[src/rtl/cpu_sequencer.sv]
// cpu_sequencer: multi-cycle control unit. Owns the bit-addressed program
// counter, latches the decoded instruction fields and sequences register-file,
// ALU, divider and I/O handshakes for each instruction.
// Optional feature macro: CPU_SEQ_DIVZERO_TRAP_EN. When it is defined, a div
// whose divisor reads as zero halts with fault 3 instead of starting the divider.
// Opcode map (opsz >= 5): 0 imm, 1 out, 2 imp, 3 ilt, 4 ieq, 5 igt, 6 inc,
// 7 dec, 8 add, 9 sub, 10 mul, 11 div, 12 and, 13 or, 14 xor, 15 jmp,
// 16 jlt, 17 jeq, 18 jgt; every other code is illegal.
// Write strobes (rf_we/rf_wsel/div_start) are decoded from registered state so
// that a write can land in the same cycle as div_done or an input transfer.
module cpu_sequencer #(
  parameter int opsz   = 5,
  parameter int rgsz   = 3,
  parameter int imsz   = 8,
  parameter int pcsz   = 8,
  parameter int codesz = 256,
  parameter int wdsz   = 8
) (
  input  logic            clk,
  input  logic            rst_n,
  output logic [pcsz-1:0] pc,
  input  logic [opsz-1:0] opcode,
  input  logic [rgsz-1:0] regop1,
  input  logic [rgsz-1:0] regop2,
  input  logic [imsz-1:0] immop1,
  output logic [rgsz-1:0] rf_ra1,
  output logic [rgsz-1:0] rf_ra2,
  input  logic [wdsz-1:0] rf_rdata1,
  input  logic [wdsz-1:0] rf_rdata2,
  output logic            rf_we,
  output logic [rgsz-1:0] rf_wa,
  output logic [1:0]      rf_wsel,
  output logic [wdsz-1:0] rf_wimm,
  output logic [opsz-1:0] alu_op,
  output logic            div_start,
  input  logic            div_done,
  output logic            in_ready,
  input  logic            in_valid,
  input  logic [wdsz-1:0] in_data,
  output logic            out_valid,
  input  logic            out_ready,
  output logic [wdsz-1:0] out_data,
  output logic [2:0]      flags,
  output logic            halted,
  output logic [1:0]      fault
);

  localparam logic [opsz-1:0] op_imm = opsz'(5'd0);
  localparam logic [opsz-1:0] op_out = opsz'(5'd1);
  localparam logic [opsz-1:0] op_imp = opsz'(5'd2);
  localparam logic [opsz-1:0] op_ilt = opsz'(5'd3);
  localparam logic [opsz-1:0] op_ieq = opsz'(5'd4);
  localparam logic [opsz-1:0] op_igt = opsz'(5'd5);
  localparam logic [opsz-1:0] op_inc = opsz'(5'd6);
  localparam logic [opsz-1:0] op_dec = opsz'(5'd7);
  localparam logic [opsz-1:0] op_add = opsz'(5'd8);
  localparam logic [opsz-1:0] op_sub = opsz'(5'd9);
  localparam logic [opsz-1:0] op_mul = opsz'(5'd10);
  localparam logic [opsz-1:0] op_div = opsz'(5'd11);
  localparam logic [opsz-1:0] op_and = opsz'(5'd12);
  localparam logic [opsz-1:0] op_or  = opsz'(5'd13);
  localparam logic [opsz-1:0] op_xor = opsz'(5'd14);
  localparam logic [opsz-1:0] op_jmp = opsz'(5'd15);
  localparam logic [opsz-1:0] op_jlt = opsz'(5'd16);
  localparam logic [opsz-1:0] op_jeq = opsz'(5'd17);
  localparam logic [opsz-1:0] op_jgt = opsz'(5'd18);

  localparam logic [pcsz:0] code_lim = (pcsz+1)'(codesz);

  typedef enum logic [2:0] {
    st_fetch    = 3'd0,
    st_exec     = 3'd1,
    st_wait_div = 3'd2,
    st_wait_io  = 3'd3,
    st_halt     = 3'd4
  } state_t;

  // Instruction length in bits; zero marks an illegal opcode.
  function automatic logic [pcsz:0] inst_len(input logic [opsz-1:0] op);
    case (op)
      op_imm:                                      inst_len = (pcsz+1)'(opsz + rgsz + imsz);
      op_out, op_imp, op_ilt, op_ieq, op_igt,
      op_inc, op_dec:                              inst_len = (pcsz+1)'(opsz + rgsz);
      op_add, op_sub, op_mul, op_div, op_and,
      op_or, op_xor:                               inst_len = (pcsz+1)'(opsz + 2*rgsz);
      op_jmp, op_jlt, op_jeq, op_jgt:              inst_len = (pcsz+1)'(opsz + imsz);
      default:                                     inst_len = {(pcsz+1){1'b0}};
    endcase
  endfunction

  state_t          state_r;
  logic [pcsz-1:0] pc_r;
  logic [pcsz-1:0] pc_seq_r;
  logic [opsz-1:0] ir_op_r;
  logic [rgsz-1:0] ir_rg1_r;
  logic [rgsz-1:0] ir_rg2_r;
  logic [imsz-1:0] ir_imm_r;
  logic [2:0]      flags_r;
  logic            halted_r;
  logic [1:0]      fault_r;
  logic            in_ready_r;
  logic            out_valid_r;
  logic [wdsz-1:0] out_data_r;

  logic [pcsz:0]        len_s;
  logic [pcsz:0]        pc_end_s;
  logic [pcsz-1:0]      jmp_target_s;
  logic [wdsz+imsz-1:0] cmp_a_s;
  logic [wdsz+imsz-1:0] cmp_b_s;
  logic                 div_zero_s;
  logic                 rf_we_s;
  logic [1:0]           rf_wsel_s;
  logic                 div_start_s;
  logic                 unused_in_data_s;

  assign len_s        = inst_len(opcode);
  assign pc_end_s     = {1'b0, pc_r} + len_s;
  assign jmp_target_s = pcsz'(ir_imm_r);
  assign cmp_a_s      = (wdsz+imsz)'(rf_rdata1);
  assign cmp_b_s      = (wdsz+imsz)'(ir_imm_r);
  assign div_zero_s   = (rf_rdata2 == {wdsz{1'b0}});
  // in_data travels straight to the register file through the rf_wsel mux.
  assign unused_in_data_s = ^in_data;

  assign pc        = pc_r;
  assign rf_ra1    = ir_rg1_r;
  assign rf_ra2    = ir_rg2_r;
  assign rf_wa     = ir_rg1_r;
  assign rf_wimm   = wdsz'(ir_imm_r);
  assign alu_op    = ir_op_r;
  assign rf_we     = rf_we_s;
  assign rf_wsel   = rf_wsel_s;
  assign div_start = div_start_s;
  assign in_ready  = in_ready_r;
  assign out_valid = out_valid_r;
  assign out_data  = out_data_r;
  assign flags     = flags_r;
  assign halted    = halted_r;
  assign fault     = fault_r;

  // Decode write and divider strobes from the current state; reset masks them.
  always_comb begin
    rf_we_s     = 1'b0;
    rf_wsel_s   = 2'd0;
    div_start_s = 1'b0;
    if (!rst_n) begin
      rf_we_s = 1'b0;
    end else begin
      case (state_r)
        st_exec: begin
          case (ir_op_r)
            op_imm: begin
              rf_we_s   = 1'b1;
              rf_wsel_s = 2'd1;
            end
            op_inc, op_dec, op_add, op_sub, op_mul, op_and, op_or, op_xor: begin
              rf_we_s   = 1'b1;
              rf_wsel_s = 2'd0;
            end
            op_div: begin
`ifdef CPU_SEQ_DIVZERO_TRAP_EN
              div_start_s = !div_zero_s;
`else
              div_start_s = 1'b1;
`endif
            end
            default: rf_we_s = 1'b0;
          endcase
        end
        st_wait_div: begin
          rf_wsel_s = 2'd3;
          rf_we_s   = div_done;
        end
        st_wait_io: begin
          rf_wsel_s = 2'd2;
          rf_we_s   = (ir_op_r == op_imp) && in_ready_r && in_valid;
        end
        default: rf_we_s = 1'b0;
      endcase
    end
  end

  // Main sequencer: state, PC, instruction register, flags and handshake strobes.
  always_ff @(posedge clk) begin
    if (!rst_n) begin
      state_r     <= st_fetch;
      pc_r        <= {pcsz{1'b0}};
      pc_seq_r    <= {pcsz{1'b0}};
      ir_op_r     <= {opsz{1'b0}};
      ir_rg1_r    <= {rgsz{1'b0}};
      ir_rg2_r    <= {rgsz{1'b0}};
      ir_imm_r    <= {imsz{1'b0}};
      flags_r     <= 3'b000;
      halted_r    <= 1'b0;
      fault_r     <= 2'd0;
      in_ready_r  <= 1'b0;
      out_valid_r <= 1'b0;
      out_data_r  <= {wdsz{1'b0}};
    end else begin
      case (state_r)
        st_fetch: begin
          ir_op_r  <= opcode;
          ir_rg1_r <= regop1;
          ir_rg2_r <= regop2;
          ir_imm_r <= immop1;
          pc_seq_r <= pc_end_s[pcsz-1:0];
          if (len_s == {(pcsz+1){1'b0}}) begin
            state_r  <= st_halt;
            halted_r <= 1'b1;
            fault_r  <= 2'd1;
          end else if (pc_end_s > code_lim) begin
            state_r  <= st_halt;
            halted_r <= 1'b1;
            fault_r  <= 2'd2;
          end else begin
            state_r <= st_exec;
          end
        end
        st_exec: begin
          case (ir_op_r)
            op_ilt, op_ieq, op_igt: begin
              flags_r <= {cmp_a_s < cmp_b_s, cmp_a_s == cmp_b_s, cmp_a_s > cmp_b_s};
              pc_r    <= pc_seq_r;
              state_r <= st_fetch;
            end
            op_jmp: begin
              pc_r    <= jmp_target_s;
              state_r <= st_fetch;
            end
            op_jlt: begin
              pc_r    <= flags_r[2] ? jmp_target_s : pc_seq_r;
              state_r <= st_fetch;
            end
            op_jeq: begin
              pc_r    <= flags_r[1] ? jmp_target_s : pc_seq_r;
              state_r <= st_fetch;
            end
            op_jgt: begin
              pc_r    <= flags_r[0] ? jmp_target_s : pc_seq_r;
              state_r <= st_fetch;
            end
            op_div: begin
`ifdef CPU_SEQ_DIVZERO_TRAP_EN
              if (div_zero_s) begin
                state_r  <= st_halt;
                halted_r <= 1'b1;
                fault_r  <= 2'd3;
              end else begin
                state_r <= st_wait_div;
              end
`else
              state_r <= st_wait_div;
`endif
            end
            op_imp: begin
              in_ready_r <= 1'b1;
              state_r    <= st_wait_io;
            end
            op_out: begin
              out_valid_r <= 1'b1;
              out_data_r  <= rf_rdata1;
              state_r     <= st_wait_io;
            end
            op_imm, op_inc, op_dec, op_add, op_sub, op_mul, op_and, op_or, op_xor: begin
              pc_r    <= pc_seq_r;
              state_r <= st_fetch;
            end
            default: begin
              state_r  <= st_halt;
              halted_r <= 1'b1;
              fault_r  <= 2'd1;
            end
          endcase
        end
        st_wait_div: begin
          if (div_done) begin
            pc_r    <= pc_seq_r;
            state_r <= st_fetch;
          end else begin
            state_r <= st_wait_div;
          end
        end
        st_wait_io: begin
          if ((in_ready_r && in_valid) || (out_valid_r && out_ready)) begin
            in_ready_r  <= 1'b0;
            out_valid_r <= 1'b0;
            pc_r        <= pc_seq_r;
            state_r     <= st_fetch;
          end else begin
            state_r <= st_wait_io;
          end
        end
        st_halt: begin
          halted_r <= 1'b1;
        end
        default: begin
          state_r     <= st_halt;
          halted_r    <= 1'b1;
          in_ready_r  <= 1'b0;
          out_valid_r <= 1'b0;
        end
      endcase
    end
  end

endmodule

[config.mk]
export PLATFORM = asap7
export DESIGN_NAME = cpu_sequencer
export DESIGN_NICKNAME = d
export VERILOG_FILES = /design/src/rtl/cpu_sequencer.sv
export SDC_FILE = /design/constraint.sdc
export NUM_CORES = 1
export LEC_CHECK = 0
export ABC_AREA = 1
export BUFFER_PORTS_ARGS = -buffer_cell BUFx4_ASAP7_75t_R
export CORE_AREA = 1 1 18.1 14.1
export CORNER = WC
export DETAILED_ROUTE_END_ITERATION = 10
export DIE_AREA = 0 0 19.1 15.1
export GPL_ROUTABILITY_DRIVEN = 0
export MAX_ROUTING_LAYER = M5
export PLACE_DENSITY = 0.5
export SLEW_MARGIN = 5
export SYNTH_ARGS = -nofsm -noshare
export SYNTH_HDL_FRONTEND = slang
export SYNTH_SLANG_ARGS = --single-unit
[constraint.sdc]
# times in ps, capacitances in fF
create_clock -name clk -period 1600 [get_ports clk]
set_clock_uncertainty 15 [all_clocks]
set_input_delay 80 -clock clk [delete_from_list [all_inputs] [get_ports clk]]
set_output_delay 80 -clock clk [all_outputs]
set_load 2 [all_outputs]
* Word-level counts from Yosys, hierarchy flattened
Memories as Yosys holds them, arrays and structs flattened.
Cells that the tools add are included.
** Word-level totals
- ROM bits :: 160
- Bits in writable memories :: 0
- Latch bits :: 0
- Output and inout port bits :: 50
- Register bits :: 54
- Logic and storage cells :: 110
- Memories kept :: 1
** Operators by class
- Add/subtract/negate cells :: 1
- Reductions and logical operators :: 25
- Equal/unequal tests :: 30
- $lt $le $gt $ge :: 3
- Bitwise operators :: 2
- Multiplexer cells :: 35
- Multipliers :: 0
- Shift-type cells :: 0
- Div/mod/pow operators :: 0
** Memories
- (name not given) :: depth 32, width 5, read ports 1, clocked after memory_dff 0, wr ports 0, line 80 : case (op)
** Operator list (number)
- $eq A5 B4 Y1 const B :: 8
- $mux W8 :: 5
- $pmux W8 S5 :: 1
- $pmux W8 S3 :: 1
- $eq A5 B3 Y1 const B :: 4
- $reduce_or A19 Y1 :: 1
- $reduce_or A16 Y1 :: 1
- $eq A5 B5 Y1 const B :: 3
- $pmux W3 S5 :: 1
- $mux W1 :: 12
- $mux W2 :: 6
- $pmux W1 S3 :: 4
- $reduce_and A3 Y1 :: 4
- $reduce_or A12 Y1 :: 1
- $eq A5 B2 Y1 const B :: 2
- $ne A2 B2 Y1 const B :: 5
- $add A8 B9 Y9 :: 1
- $gt A9 B9 Y1 const B :: 1
- $logic_not A9 Y1 :: 1
- $pmux W3 S3 :: 1
- $reduce_or A9 Y1 :: 1
- $eq A8 B8 Y1 :: 1
- $gt A8 B8 Y1 :: 1
- $lt A8 B8 Y1 :: 1
- 20 further kinds :: 29

* Depth between registers and ports, before layout
Gate-level depths: netlist (run 1).
An unclocked memory read counts as a cell.
- Word-level depth :: 6
- Mapped depth :: 18
- Mapped depth without buffers :: 18

* Least setup slack after synthesis (run 1)
Ideal clock, no wire load.
- Path kind :: input to register
- Start :: input port opcode[4]
- End :: register fault_r[1], in the netlist fault[1]
- Path slack :: 910.2 ps
- Data required time :: 1555.4 ps
- Stages on the path :: 18
- Data arrival time :: 645.2 ps
- Buffers on the path :: 1
- Cells stage by stage :: BUFx6f -> NOR2x1 -> INVx1 -> NAND2x1 -> NAND2x1 -> FAx1 -> FAx1 -> AND2x2 -> INVx1 -> AOI21x1 -> OAI21x1 -> AOI21x1 -> NAND2x1 -> AOI21x1 -> OAI21x1 -> NAND2x2 -> INVx2 -> NOR2x2
** On the way
- Longest elaborated chain between the ends :: 5
** RTL lines
- start: declaration :: line 22 : input logic [opsz-1:0] opcode,
- $mem_v2 Z32 W5 *
- $add A8 B9 Y9 :: line 117 : assign pc_end_s = {1'b0, pc_r} + len_s;
- $gt A9 B9 Y1 :: line 211 : end else if (pc_end_s > code_lim) begin
- $ne A3 B3 Y1 (no source line)
- $reduce_and A3 Y1 (no source line)
- end signal: assignment :: line 195 : fault_r <= 2'd0;
- end signal: assignment :: line 210 : fault_r <= 2'd1;
- end signal: assignment :: line 214 : fault_r <= 2'd2;
- end: declaration :: line 100 : logic [1:0] fault_r;
Mark *: on every way between the ends. The rest lies on a longest branch, timed or not.
A chain may end at the register's enable or synchronous reset.

* Worst setup path in the final report (run 1)
- Start :: register pc_r[0], in the netlist pc[0]
- End :: register fault_r[1], in the netlist fault[1]
** On the way
- Longest elaborated chain between the ends :: 4
** RTL lines
- start: declaration :: line 92 : logic [pcsz-1:0] pc_r;
- start signal: assignment :: line 187 : pc_r <= {pcsz{1'b0}};
- start signal: assignment :: line 223 : pc_r <= pc_seq_r;
- start signal: assignment :: line 227 : pc_r <= jmp_target_s;
- $add A8 B9 Y9 :: line 117
- $gt A9 B9 Y1 :: line 211
- $ne A3 B3 Y1 (no source line)
- $reduce_and A3 Y1 (no source line)
Every way passes these cells.

==> results of run 1 <==
==> worst register-to-register path: stages, from the launching register on <==
cell and delay, ps:
DFFHQNx1 97, INVx1 44, NAND2x1 37, FAx1 74, FAx1 106, AND2x2 43
INVx1 14, AOI21x1 27, OAI21x1 25, AOI21x1 25, NAND2x1 20, AOI21x1 31
OAI21x1 33, NAND2x2 32, INVx2 18, NOR2x2 15
==> layer usage <==
metal / vias up / track usage, %
M4: 49 / 1.317
M5: 0 / 1.481
M1: 1635 / -
M6: 0 / -
M2: 2194 / 14.09
M7: - / -
M3: 195 / 9.415
==> cell families (layout without fill, tap and decap cells) <==
kind of cell / after synthesis / after routing / synth area share, %
AO/OA/AOI/OAI: 161 / 161 / 32.58
AND/OR/NAND/NOR: 131 / 131 / 23.20
buffers and inverters: 114 / 174 / 11.60
flip-flops: 54 / 54 / 29.28
XOR/XNOR: 7 / 7 / 2.087
adder cells (fa/ha/maj): 4 / 4 / 1.247
==> path summary, 6_finish.rpt <==
| check | startpoint | end | slack, ps | cells past startpoint |
|---|---|---|---|---|
| max | pc[0]$_SDFFE_PN0P_ | fault[1]$_SDFFE_PN0P_ | 927 | 15 |
| min | immop1[5] | rf_wimm[5]$_SDFFE_PN0P_ | 18 | 2 |
| max reg2reg | pc[0]$_SDFFE_PN0P_ | fault[1]$_SDFFE_PN0P_ | 927 | 15 |
| min reg2reg | halted$_SDFFE_PN0P_ | halted$_SDFFE_PN0P_ | 66 | 1 |
==> sequential cells by signal (all words and copies together) (netlist names), 2 cells and up <==
register  flops
pc            8
state_r       3
flags         3
rf_wimm       8
rf_ra2        3
pc_seq_r      8
out_data      8
alu_op        5
fault         2
rf_ra1        3
==> stage by stage <==
stage | hold slack (ps) | utilization (%) | cells | setup slack [ps] | total power, uW
final | 18.10 | 28.81 | 627 | 927.2 | 105.7
after global routing | 11.64 | 28.81 | 627 | 887.0 | 109.7
after CTS | 16.05 | 28.81 | 627 | 915.8 | 106.6
after detailed placement | 66.80 | 28.24 | 619 | 826.2 | 84.69
after global placement | 64.26 | 28.24 | 619 | 829.1 | 84.49
after floorplan | 61.29 | - | 471 | 910.2 | 74.23
==> synth_stat cells <==
cell type	n
BUFx4f	1
OA21x2	53
NOR2x2	2
NAND3x2	1
OR3x1	8
BUFx2	24
NAND3x1	3
AOI21x1	37
INVx1	78
AO22x1	11
INVx2	6
AND5x1	1
AND4x2	1
NAND2x2	4
DFFHQNx1	54
FAx1	2
OR2x2	1
NOR2x1	42
XOR2x2	7
AND2x2	9
AO221x1	1
OR4x1	2
OAI21x1	24
AND3x1	10
OA211x2	12
BUFx3	2
BUFx6f	3
NOR3x1	1
AND2x4	1
AND4x1	2
MAJx2	2
AO21x1	23
NAND2x1	43
==> area by class of cell <==
type | count | area (um2)
fillers | 1046 | 157.4
multi-input cells | 303 | 31.80
flip-flops and latches | 54 | 15.75
repair buffers | 82 | 8.340
inverters | 84 | 3.762
well taps | 96 | 2.799
clock buffers | 8 | 1.268
==> where the power goes <==
| part | switching (uW) | total (uW) | internal (uW) |
|---|---|---|---|
| registers | 3.39 | 41.0 | 37.4 |
| logic | 22.2 | 42.0 | 19.1 |
| clock network | 10.4 | 22.7 | 12.3 |
==> flow_summary_export.csv, run 1 <==
group,metric,value,unit
detailed_routing,dr.max_layer_used,"M5",
clocking,cts_tree,"built",
detailed_routing,wl_m4,73,um
place,dp_hpwl,1.028,mm
worst_setup_path,cp_cell_sequence,"INVx1 > NAND2x1 > FAx1 > FAx1 > AND2x2 > INVx1 > AOI21x1 > OAI21x1 > AOI21x1 > NAND2x1 > AOI21x1 > OAI21x1 > NAND2x2 > INVx2 > NOR2x2",
finish,fin_area,63.71,um2
worst_setup_path,crit_fanout,3,
floorplanning,start_util,24.32,%
min_path,hp-class,"input pin to flop",
power,p_per_area,1659,mW/mm2
detailed_routing,remaining_drc_errors,0,
worst_setup_path,worstSetupStartpointType,"flop",
place,port_buffers,81,
detailed_routing,vias,4073,
finish,drive_gt1_share,35.59,%
global_route,grt_pass1_wl,1.973,mm
logic_synthesis,yosysTopAreaCellShare,29.28,%
sta,slew_headroom,26.80,%
sta,final_hold_viol_count,0,
clocking,cts.hold.buffers_added,0,
finish,final_cell_mix,"86 x BUFx4, 78 x INVx1, 54 x DFFHQNx1",
sta,tightest_slew,234.2,ps
power,p_leak,0.8311,uW
detailed_routing,first_pass_iters,4,
finish,area_growth,18.46,%
clocking,clk_pin_slew,48,ps
worst_setup_path,path_delay_family,"adder cells",
finish,final_common_cell,"BUFx4",
detailed_routing,drtIter0Drc,85,
clocking,cts_buffers,5,
global_route,grt_usage,7.010,%
detailed_routing,wl_per_cell,2.018,um
sta,fin_crit,672.8,ps
logic_synthesis,syn_nets,521,
logic_synthesis,synth_cells,471,
detailed_routing,wl_m2,611,um
logic_synthesis,ys_ff_latch,54,
clocking,ctsResizeCount,0,
detailed_routing,wl_m3,536,um
floorplanning,placementRows,48,
worst_setup_path,worstPathArrival,726,ps
detailed_routing,wl,1.265,mm
worst_setup_path,crit_top_cell,"AOI21x1",
floorplanning,dieArea,288.4,um2
sta,fin_crit_sh,42.05,%
sta,setup_viol,0,
floorplanning,placeableCoreArea,221.1,um2
finish,antenna_cells,0,
global_route,grt_max_degree,46,
floorplanning,die_y,15.10,um
outcome,outcome,"completed",
power,vdd_drop_max,0.3497,mV
clocking,htree_levels,2,
detailed_routing,avgViaCountPerCell,6.496,
logic_synthesis,synth_area_leaders,"DFFHQNx1 29%, OA21x2 10%, AOI21x1 8.0%, NAND2x1 7.0%, NOR2x1 6.8%",
worst_setup_path,path_class,"flop to flop",
logic_synthesis,synth_area,53.79,um2
clocking,worstSkewPairLatency,88,ps
worst_setup_path,cp.required,1653,ps
worst_setup_path,slowest_stage,"FAx1",
logic_synthesis,avgSynthCellArea,0.1142,um2
global_route,gr-total-overflow,0,
global_route,grt_pass1_vias,3830,
logic_synthesis,yosysWarnings,1,
logic_synthesis,yosysTopAreaCell,"DFFHQNx1",
place,placed_area,62.45,um2
clocking,clk_path_buf_depth,2,
clocking,cts_root_buf,"BUFx4",
clocking,post-cts-setup-buffers,0,
worst_setup_path,critical_path_buf_inv_count,3,
finish,nets,580,
clocking,clock-sinks,54,
floorplanning,die_x,19.10,um
sta,drv_slew,0,
sta,fmax,1.486,GHz
logic_synthesis,ys_seq_area_share,29.28,%
sta,rsz0062_at_grt,"no",
worst_setup_path,worstSetupEndpointType,"flop",
sta,setup-tns-final,0,ps
floorplanning,pin_count,98,
worst_setup_path,slowest_delay,105,ps
job,max_cap_viol_count,0,
detailed_routing,ant_nets,0,
logic_synthesis,ys_types,33,
Note: power is estimated with default switching activity, not from simulation.
==> run 2, diff against run 1 <==
--- a/config.mk
+++ b/config.mk
@@ -5,15 +5,15 @@
 export SDC_FILE = /design/constraint.sdc
 export NUM_CORES = 1
 export LEC_CHECK = 0
-export ABC_AREA = 1
+export ABC_AREA = 0
 export BUFFER_PORTS_ARGS = -buffer_cell BUFx4_ASAP7_75t_R
-export CORE_AREA = 1 1 18.1 14.1
+export CORE_AREA = 1 1 17.7 13.8
 export CORNER = WC
 export DETAILED_ROUTE_END_ITERATION = 10
-export DIE_AREA = 0 0 19.1 15.1
+export DIE_AREA = 0 0 18.7 14.8
 export GPL_ROUTABILITY_DRIVEN = 0
 export MAX_ROUTING_LAYER = M5
-export PLACE_DENSITY = 0.5
+export PLACE_DENSITY = 0.52
 export SLEW_MARGIN = 5
 export SYNTH_ARGS = -nofsm -noshare
 export SYNTH_HDL_FRONTEND = slang
==> constraint.sdc (replaced) <==
# times in ps, capacitances in fF
create_clock -name clk -period 570 [get_ports clk]
set_clock_uncertainty 15 [all_clocks]
set_input_delay 28.5 -clock clk [delete_from_list [all_inputs] [get_ports clk]]
set_output_delay 28.5 -clock clk [all_outputs]
set_load 2 [all_outputs]
==> flow_summary_export.csv, run 2 <==
group,metric,value,unit
outcome,outcome,"complete, but fails checks",
outcome,violations,"setup timing",
logic_synthesis,synthArstFlopShare,0,%
worst_setup_path,crit_fanout,4,
detailed_routing,ant_nets,0,
logic_synthesis,synth_common_cells,"58 x BUFx2, 57 x INVx1, 54 x DFFHQNx1",
finish,nets,573,
logic_synthesis,synth_cells,431,
global_route,grt_max_degree,51,
worst_setup_path,r2r.worst_path.cells,12,
finish,fillerInstances,985,
detailed_routing,vias,4005,
worst_setup_path,worstSetupEndpointType,"flop",
finish,multi_input_area,29.07,um2
sta,drv_slew,0,
floorplanning,placementRows,47,
floorplanning,die_y,14.80,um
finish,drive_gt1_share,54.96,%
logic_synthesis,yosysWarnings,1,
finish,seq_area,15.76,um2
floorplanning,placeableCoreArea,211.1,um2
global_route,grt_usage,7.287,%
global_route,grt_pass1_vias,3838,
clocking,cts_buffers,5,
finish,final_common_cell,"BUFx4",
worst_setup_path,r2r_end,"halted$_SDFFE_PN0P_",
global_route,gr-total-overflow,0,
logic_synthesis,yosysTopAreaCell,"DFFHQNx1",
min_path,hp-class,"input pin to flop",
min_path,hold_end,"rf_ra1[2]$_SDFFE_PN0P_",
clocking,clk_pin_slew,47,ps
job,max_cap_viol_count,0,
logic_synthesis,ys.flop_type,"DFFHQNx1",
clocking,worstSkewPairLatency,91,ps
floorplanning,start_util,24.41,%
floorplanning,die_x,18.70,um
detailed_routing,remaining_drc_errors,0,
sta,fin_crit,632.4,ps
finish,area_growth,24.25,%
logic_synthesis,ys_ff_latch,54,
power,p_per_area,4488,mW/mm2
sta,slew_headroom,48.50,%
worst_setup_path,reg2reg_from,"pc[0]$_SDFFE_PN0P_",
sta,final_hold_viol_count,0,
logic_synthesis,synth_most_common_cell,"BUFx2",
worst_setup_path,reg2reg_slack,-62,ps
logic_synthesis,avgSynthCellArea,0.1195,um2
min_path,hold_depth,3,
global_route,grt_pass1_wl,1.956,mm
clocking,htree_levels,2,
logic_synthesis,synth_area_leaders,"DFFHQNx1 31%, OA211x2 11%, BUFx2 8.2%, NAND2x1 5.4%, OR2x2 4.9%",
floorplanning,pin_count,98,
place,dp_hpwl,987.8,um
finish,final_cell_mix,"86 x BUFx4, 57 x INVx1, 54 x BUFx2",
detailed_routing,drtIter0Drc,108,
sta,fmax,1.581,GHz
place,placed_cells,577,
finish,fin_cells,618,
detailed_routing,wl,1.272,mm
logic_synthesis,ys_types,39,
worst_setup_path,path_class,"flop to flop",
worst_setup_path,cp.required,649,ps
finish,antenna_cells,0,
logic_synthesis,ys_seq_area_share,30.56,%
sta,tightest_slew,164.8,ps
detailed_routing,avgViaCountPerCell,6.481,
sta,setup_ws,-62.45,ps
place,port_buffers,81,
logic_synthesis,syn_nets,481,
clocking,cts_tree,"built",
power,vdd_drop_max,1.395,mV
sta,fin_crit_sh,111.0,%
clocking,cts_root_buf,"BUFx4",
worst_setup_path,worstSetupStartpointType,"flop",
logic_synthesis,yosysTopAreaCellShare,30.56,%
place,dp_slack,-91.89,ps
worst_setup_path,worstPathArrival,711,ps
logic_synthesis,synth_area,51.53,um2
detailed_routing,first_pass_iters,3,
clocking,clk_path_buf_depth,2,
min_path,holdCritStartpoint,"regop1[2]",
clocking,clock-sinks,54,
power,p_leak,0.8861,uW
sta,rsz0062_at_grt,"yes",
floorplanning,dieArea,276.8,um2
sta,setup_viol,7,
detailed_routing,wl_per_cell,2.058,um
run 2: changes by cell type in the layout (fill, tap and decap cells not counted), sizes merged, moves of 7 or more:
cell | previous run | this run
AO21 | 23 | 13
AO22 | 11 | 2
AOI21 | 37 | 3
AOI211 | 0 | 9
BUF | 90 | 150
INV | 84 | 59
NAND2 | 47 | 32
NOR2 | 44 | 10
OA21 | 53 | 11
OA211 | 12 | 48
OAI21 | 24 | 6
OR2 | 1 | 29
OR3 | 8 | 15
run 2: report_power, final:
part	total [uW]	internal, uW	switching, uW
Combinational	120	65.7	53.7
Sequential	116	105	11.1
Clock	51.0	20.0	31.0
run 2: how the worst max path moves through the flow:
stage,endpoint,from,slack (ps)
floorplan,state_r[0]$_SDFFE_PN0N_,opcode[1],-122
detailed placement,halted$_SDFFE_PN0P_,opcode[1],-92
CTS,halted$_SDFFE_PN0P_,pc[0]$_SDFFE_PN0P_,-66
global placement,halted$_SDFFE_PN0P_,opcode[1],-79
finish,halted$_SDFFE_PN0P_,pc[0]$_SDFFE_PN0P_,-62
global route,halted$_SDFFE_PN0P_,pc[0]$_SDFFE_PN0P_,-88
run 2: worst max-delay path, stage by stage (launching register included):
cell	delay (ps)
DFFHQNx1	90
INVx1	29
OAI21x1	24
FAx1	55
FAx1	67
NAND2x1	30
OA21x2	35
AO221x1	49
XNOR2x2	60
OR5x1	77
BUFx3	36
AO31x2	30
AO22x1	38
run 2: per-layer routing:
layer	track usage, %	routed length, um	vias to the layer above
M7	-	0	-
M6	-	0	0
M5	1.637	42	0
M4	1.642	90	54
M3	10.12	557	187
M2	13.99	582	2143
M1	-	-	1621
run 2: stage by stage:
step	instance area, um2	hold slack (ps)	utilization [%]	TNS, ps	total power (uW)
2_1_floorplan	51.57	57.91	-	-505.0	210.9
3_3_place_gp	60.51	65.23	28.67	-434.6	236.4
3_5_place_dp	60.51	65.26	28.67	-509.9	237.1
4_1_cts	63.36	0.9177	30.02	-373.3	288.8
5_1_grt	64.02	1.025	30.33	-470.5	298.4
6_report	64.02	6.567	30.33	-304.5	287.3
run 2: kinds of logic after synthesis:
logic type | after synthesis | synth area share (%)
AO/OA/AOI/OAI | 109 | 26.37
XOR/XNOR | 14 | 4.358
adder cells (fa/ha/maj) | 6 | 1.811
buffers and inverters | 116 | 13.33
flip-flops | 54 | 30.56
AND/OR/NAND/NOR | 132 | 23.57
run 2: what timing repair did:
action | 4_1_cts | 5_1_grt
endpoints found under the setup margin | 8 | 8
cloned | 0 | 0
hold buffers | 22 | 6
setup buffers | 4 | 3
gates resized for setup | 4 | 1
endpoints found under the hold margin | 22 | 6
pin swaps | 6 | 4
run 2: layout make-up:
cell class                 instances  area share, %
inverter                          57          3.894
clock buffer                       6          1.116
clock inverter                     2         0.2961
sequential                        54          24.62
tap                               94          4.281
timing repair buffer             144          20.38
multi-input combinational        261          45.41
==> run 3, diff against run 2 <==
--- a/config.mk
+++ b/config.mk
@@ -13,7 +13,6 @@
 export DIE_AREA = 0 0 18.7 14.8
 export GPL_ROUTABILITY_DRIVEN = 0
 export MAX_ROUTING_LAYER = M5
-export PLACE_DENSITY = 0.52
 export SLEW_MARGIN = 5
 export SYNTH_ARGS = -nofsm -noshare
 export SYNTH_HDL_FRONTEND = slang
==> flow_summary_export.csv, run 3 (synthesized netlist as in run 2, its figures left out) <==
group,metric,value,unit
outcome,outcome,"complete, but fails checks",
outcome,violations,"setup timing",
sta,setup_ws,-69.20,ps
finish,fin_area,64.14,um2
finish,drive_gt1_share,55.17,%
place,dp_slack,-94.57,ps
sta,drv_slew,0,
finish,area_growth,24.48,%
global_route,gr-total-overflow,0,
sta,fin_crit,639.2,ps
finish,fillerInstances,945,
clocking,cts_tree,"built",
finish,final_cell_mix,"86 x BUFx4, 56 x INVx1, 53 x DFFHQNx1, 53 x BUFx2, 48 x OA211x2",
floorplanning,dieArea,276.8,um2
clocking,clk_pin_slew,48,ps
place,placed_area,60.29,um2
sta,fmax,1.564,GHz
finish,fin_cells,616,
floorplanning,pin_count,98,
place,placed_cells,575,
sta,slew_headroom,33.88,%
worst_setup_path,reg2reg_from,"pc[0]$_SDFFE_PN0P_",
sta,rsz0062_at_grt,"yes",
sta,setup_viol,8,
clocking,cts_root_buf,"BUFx4",
detailed_routing,wl_m2,546,um
power,vdd_drop_max,1.598,mV
power,p_per_area,4603,mW/mm2
finish,post-route-util,30.39,%
clocking,cts_buffers,5,
detailed_routing,drtIter0Drc,172,
power,p_leak,0.8906,uW
power,power,295.2,uW
global_route,grt_usage,7.088,%
detailed_routing,ant_nets,0,
worst_setup_path,worstSetupStartpointType,"flop",
finish,multi_input_area,29.19,um2
worst_setup_path,worstPathArrival,713,ps
finish,final_common_cell,"BUFx4",
floorplanning,start_util,24.41,%
worst_setup_path,cp.required,643,ps
job,max_cap_viol_count,0,
clocking,worstSkewPairLatency,88,ps
worst_setup_path,path_class,"flop to flop",
place,port_buffers,81,
detailed_routing,first_pass_iters,4,
worst_setup_path,worstSetupEndpointType,"flop",
place,dp_hpwl,960.4,um
sta,tightest_slew,211.6,ps
clocking,htree_levels,2,
min_path,hp-class,"input pin to flop",
global_route,grt_pass1_vias,3750,
sta,fin_crit_sh,112.1,%
detailed_routing,wl,1.231,mm
sta,final_hold_viol_count,0,
detailed_routing,remaining_drc_errors,0,
detailed_routing,wl_per_cell,1.998,um
clocking,clk_path_buf_depth,2,
global_route,grt_pass1_wl,1.899,mm
detailed_routing,vias,4121,
detailed_routing,wl_m4,114,um
min_path,holdCritStartpoint,"regop1[0]",
finish,seq_area,15.76,um2
worst_setup_path,cp-startpoint,"pc[0]$_SDFFE_PN0P_",
floorplanning,placementRows,47,
clocking,clock-sinks,54,
detailed_routing,avgViaCountPerCell,6.690,
floorplanning,die_x,18.70,um
finish,antenna_cells,0,
floorplanning,die_y,14.80,um
finish,nets,571,
global_route,grt_max_degree,51,
detailed_routing,wl_m3,529,um
worst_setup_path,crit_fanout,4,
floorplanning,placeableCoreArea,211.1,um2
==> run 3: changes by cell type in the layout (fill, tap and decap cells not counted) <==
| cell | previous run | this run |
|---|---|---|
| AND3x2 | 1 | 0 |
| INVx1 | 57 | 56 |
| INVx6 | 1 | 0 |
| BUFx10 | 1 | 0 |
| BUFx3 | 8 | 9 |
| AO21x1 | 13 | 12 |
| BUFx6f | 1 | 0 |
| BUFx24 | 0 | 1 |
| AO21x2 | 0 | 1 |
| AND3x4 | 0 | 1 |
| INVx2 | 0 | 1 |
| BUFx2 | 54 | 53 |
==> run 3: what timing repair did <==
action | in CTS | in global routing
endpoints found under the setup margin | 8 | 9
pin swaps | 6 | 10
setup buffers | 5 | 8
endpoints found under the hold margin | 22 | 0
gates resized for setup | 3 | 6
hold buffers | 22 | 0
==> run 3: area by class of cell <==
type / count / area share (%)
multi-input combinational: 261 / 45.51
sequential: 54 / 24.57
timing repair buffer: 142 / 20.03
tap: 94 / 4.274
inverter: 57 / 3.910
clock buffer: 7 / 1.591
clock inverter: 1 / 0.1137
==> run 3: metrics by stage <==
stage	hold slack, ps	TNS, ps
after floorplan	57.91	-505.0
after global routing	1.821	-484.5
after detailed placement	63.71	-527.7
final	6.246	-370.3
after CTS	5.250	-406.4
after global placement	64.06	-453.0
==> run 3: path summary, 6_finish.rpt <==
path / slack [ps] / depth (start not counted) / to
hold reg to reg: 63 / 1 / out_valid$_SDFFE_PN0P_
hold / removal: 6 / 3 / rf_ra1[0]$_SDFFE_PN0P_
setup reg to reg: -69 / 12 / halted$_SDFFE_PN0P_
setup / recovery: -69 / 12 / halted$_SDFFE_PN0P_
==> run 3: report_power, final <==
group | switching [uW] | total [uW] | internal (uW)
registers | 10.7 | 116 | 105
logic | 54.7 | 122 | 66.4
clock network | 29.5 | 57.7 | 28.2
==> run 3: critical path, cell delays in order (launching register included) <==
cell and delay [ps]:
DFFHQNx1 95, INVx2 22, OAI21x1 22, FAx1 56, FAx1 73, NAND2x1 32
OA21x2 37, AO221x1 48, XNOR2x2 59, OR5x1 78, BUFx3 37, AO31x2 30
AO22x1 37
==> run 3: per-layer routing <==
metal | global-route usage (%) | vias to the layer above | part of all wire (%)
M7 | - | - | 0
M6 | - | 0 | 0
M5 | 1.531 | 0 | 3.2
M4 | 1.784 | 54 | 9.3
M3 | 9.456 | 246 | 43
M2 | 13.93 | 2204 | 44
M1 | - | 1617 | -
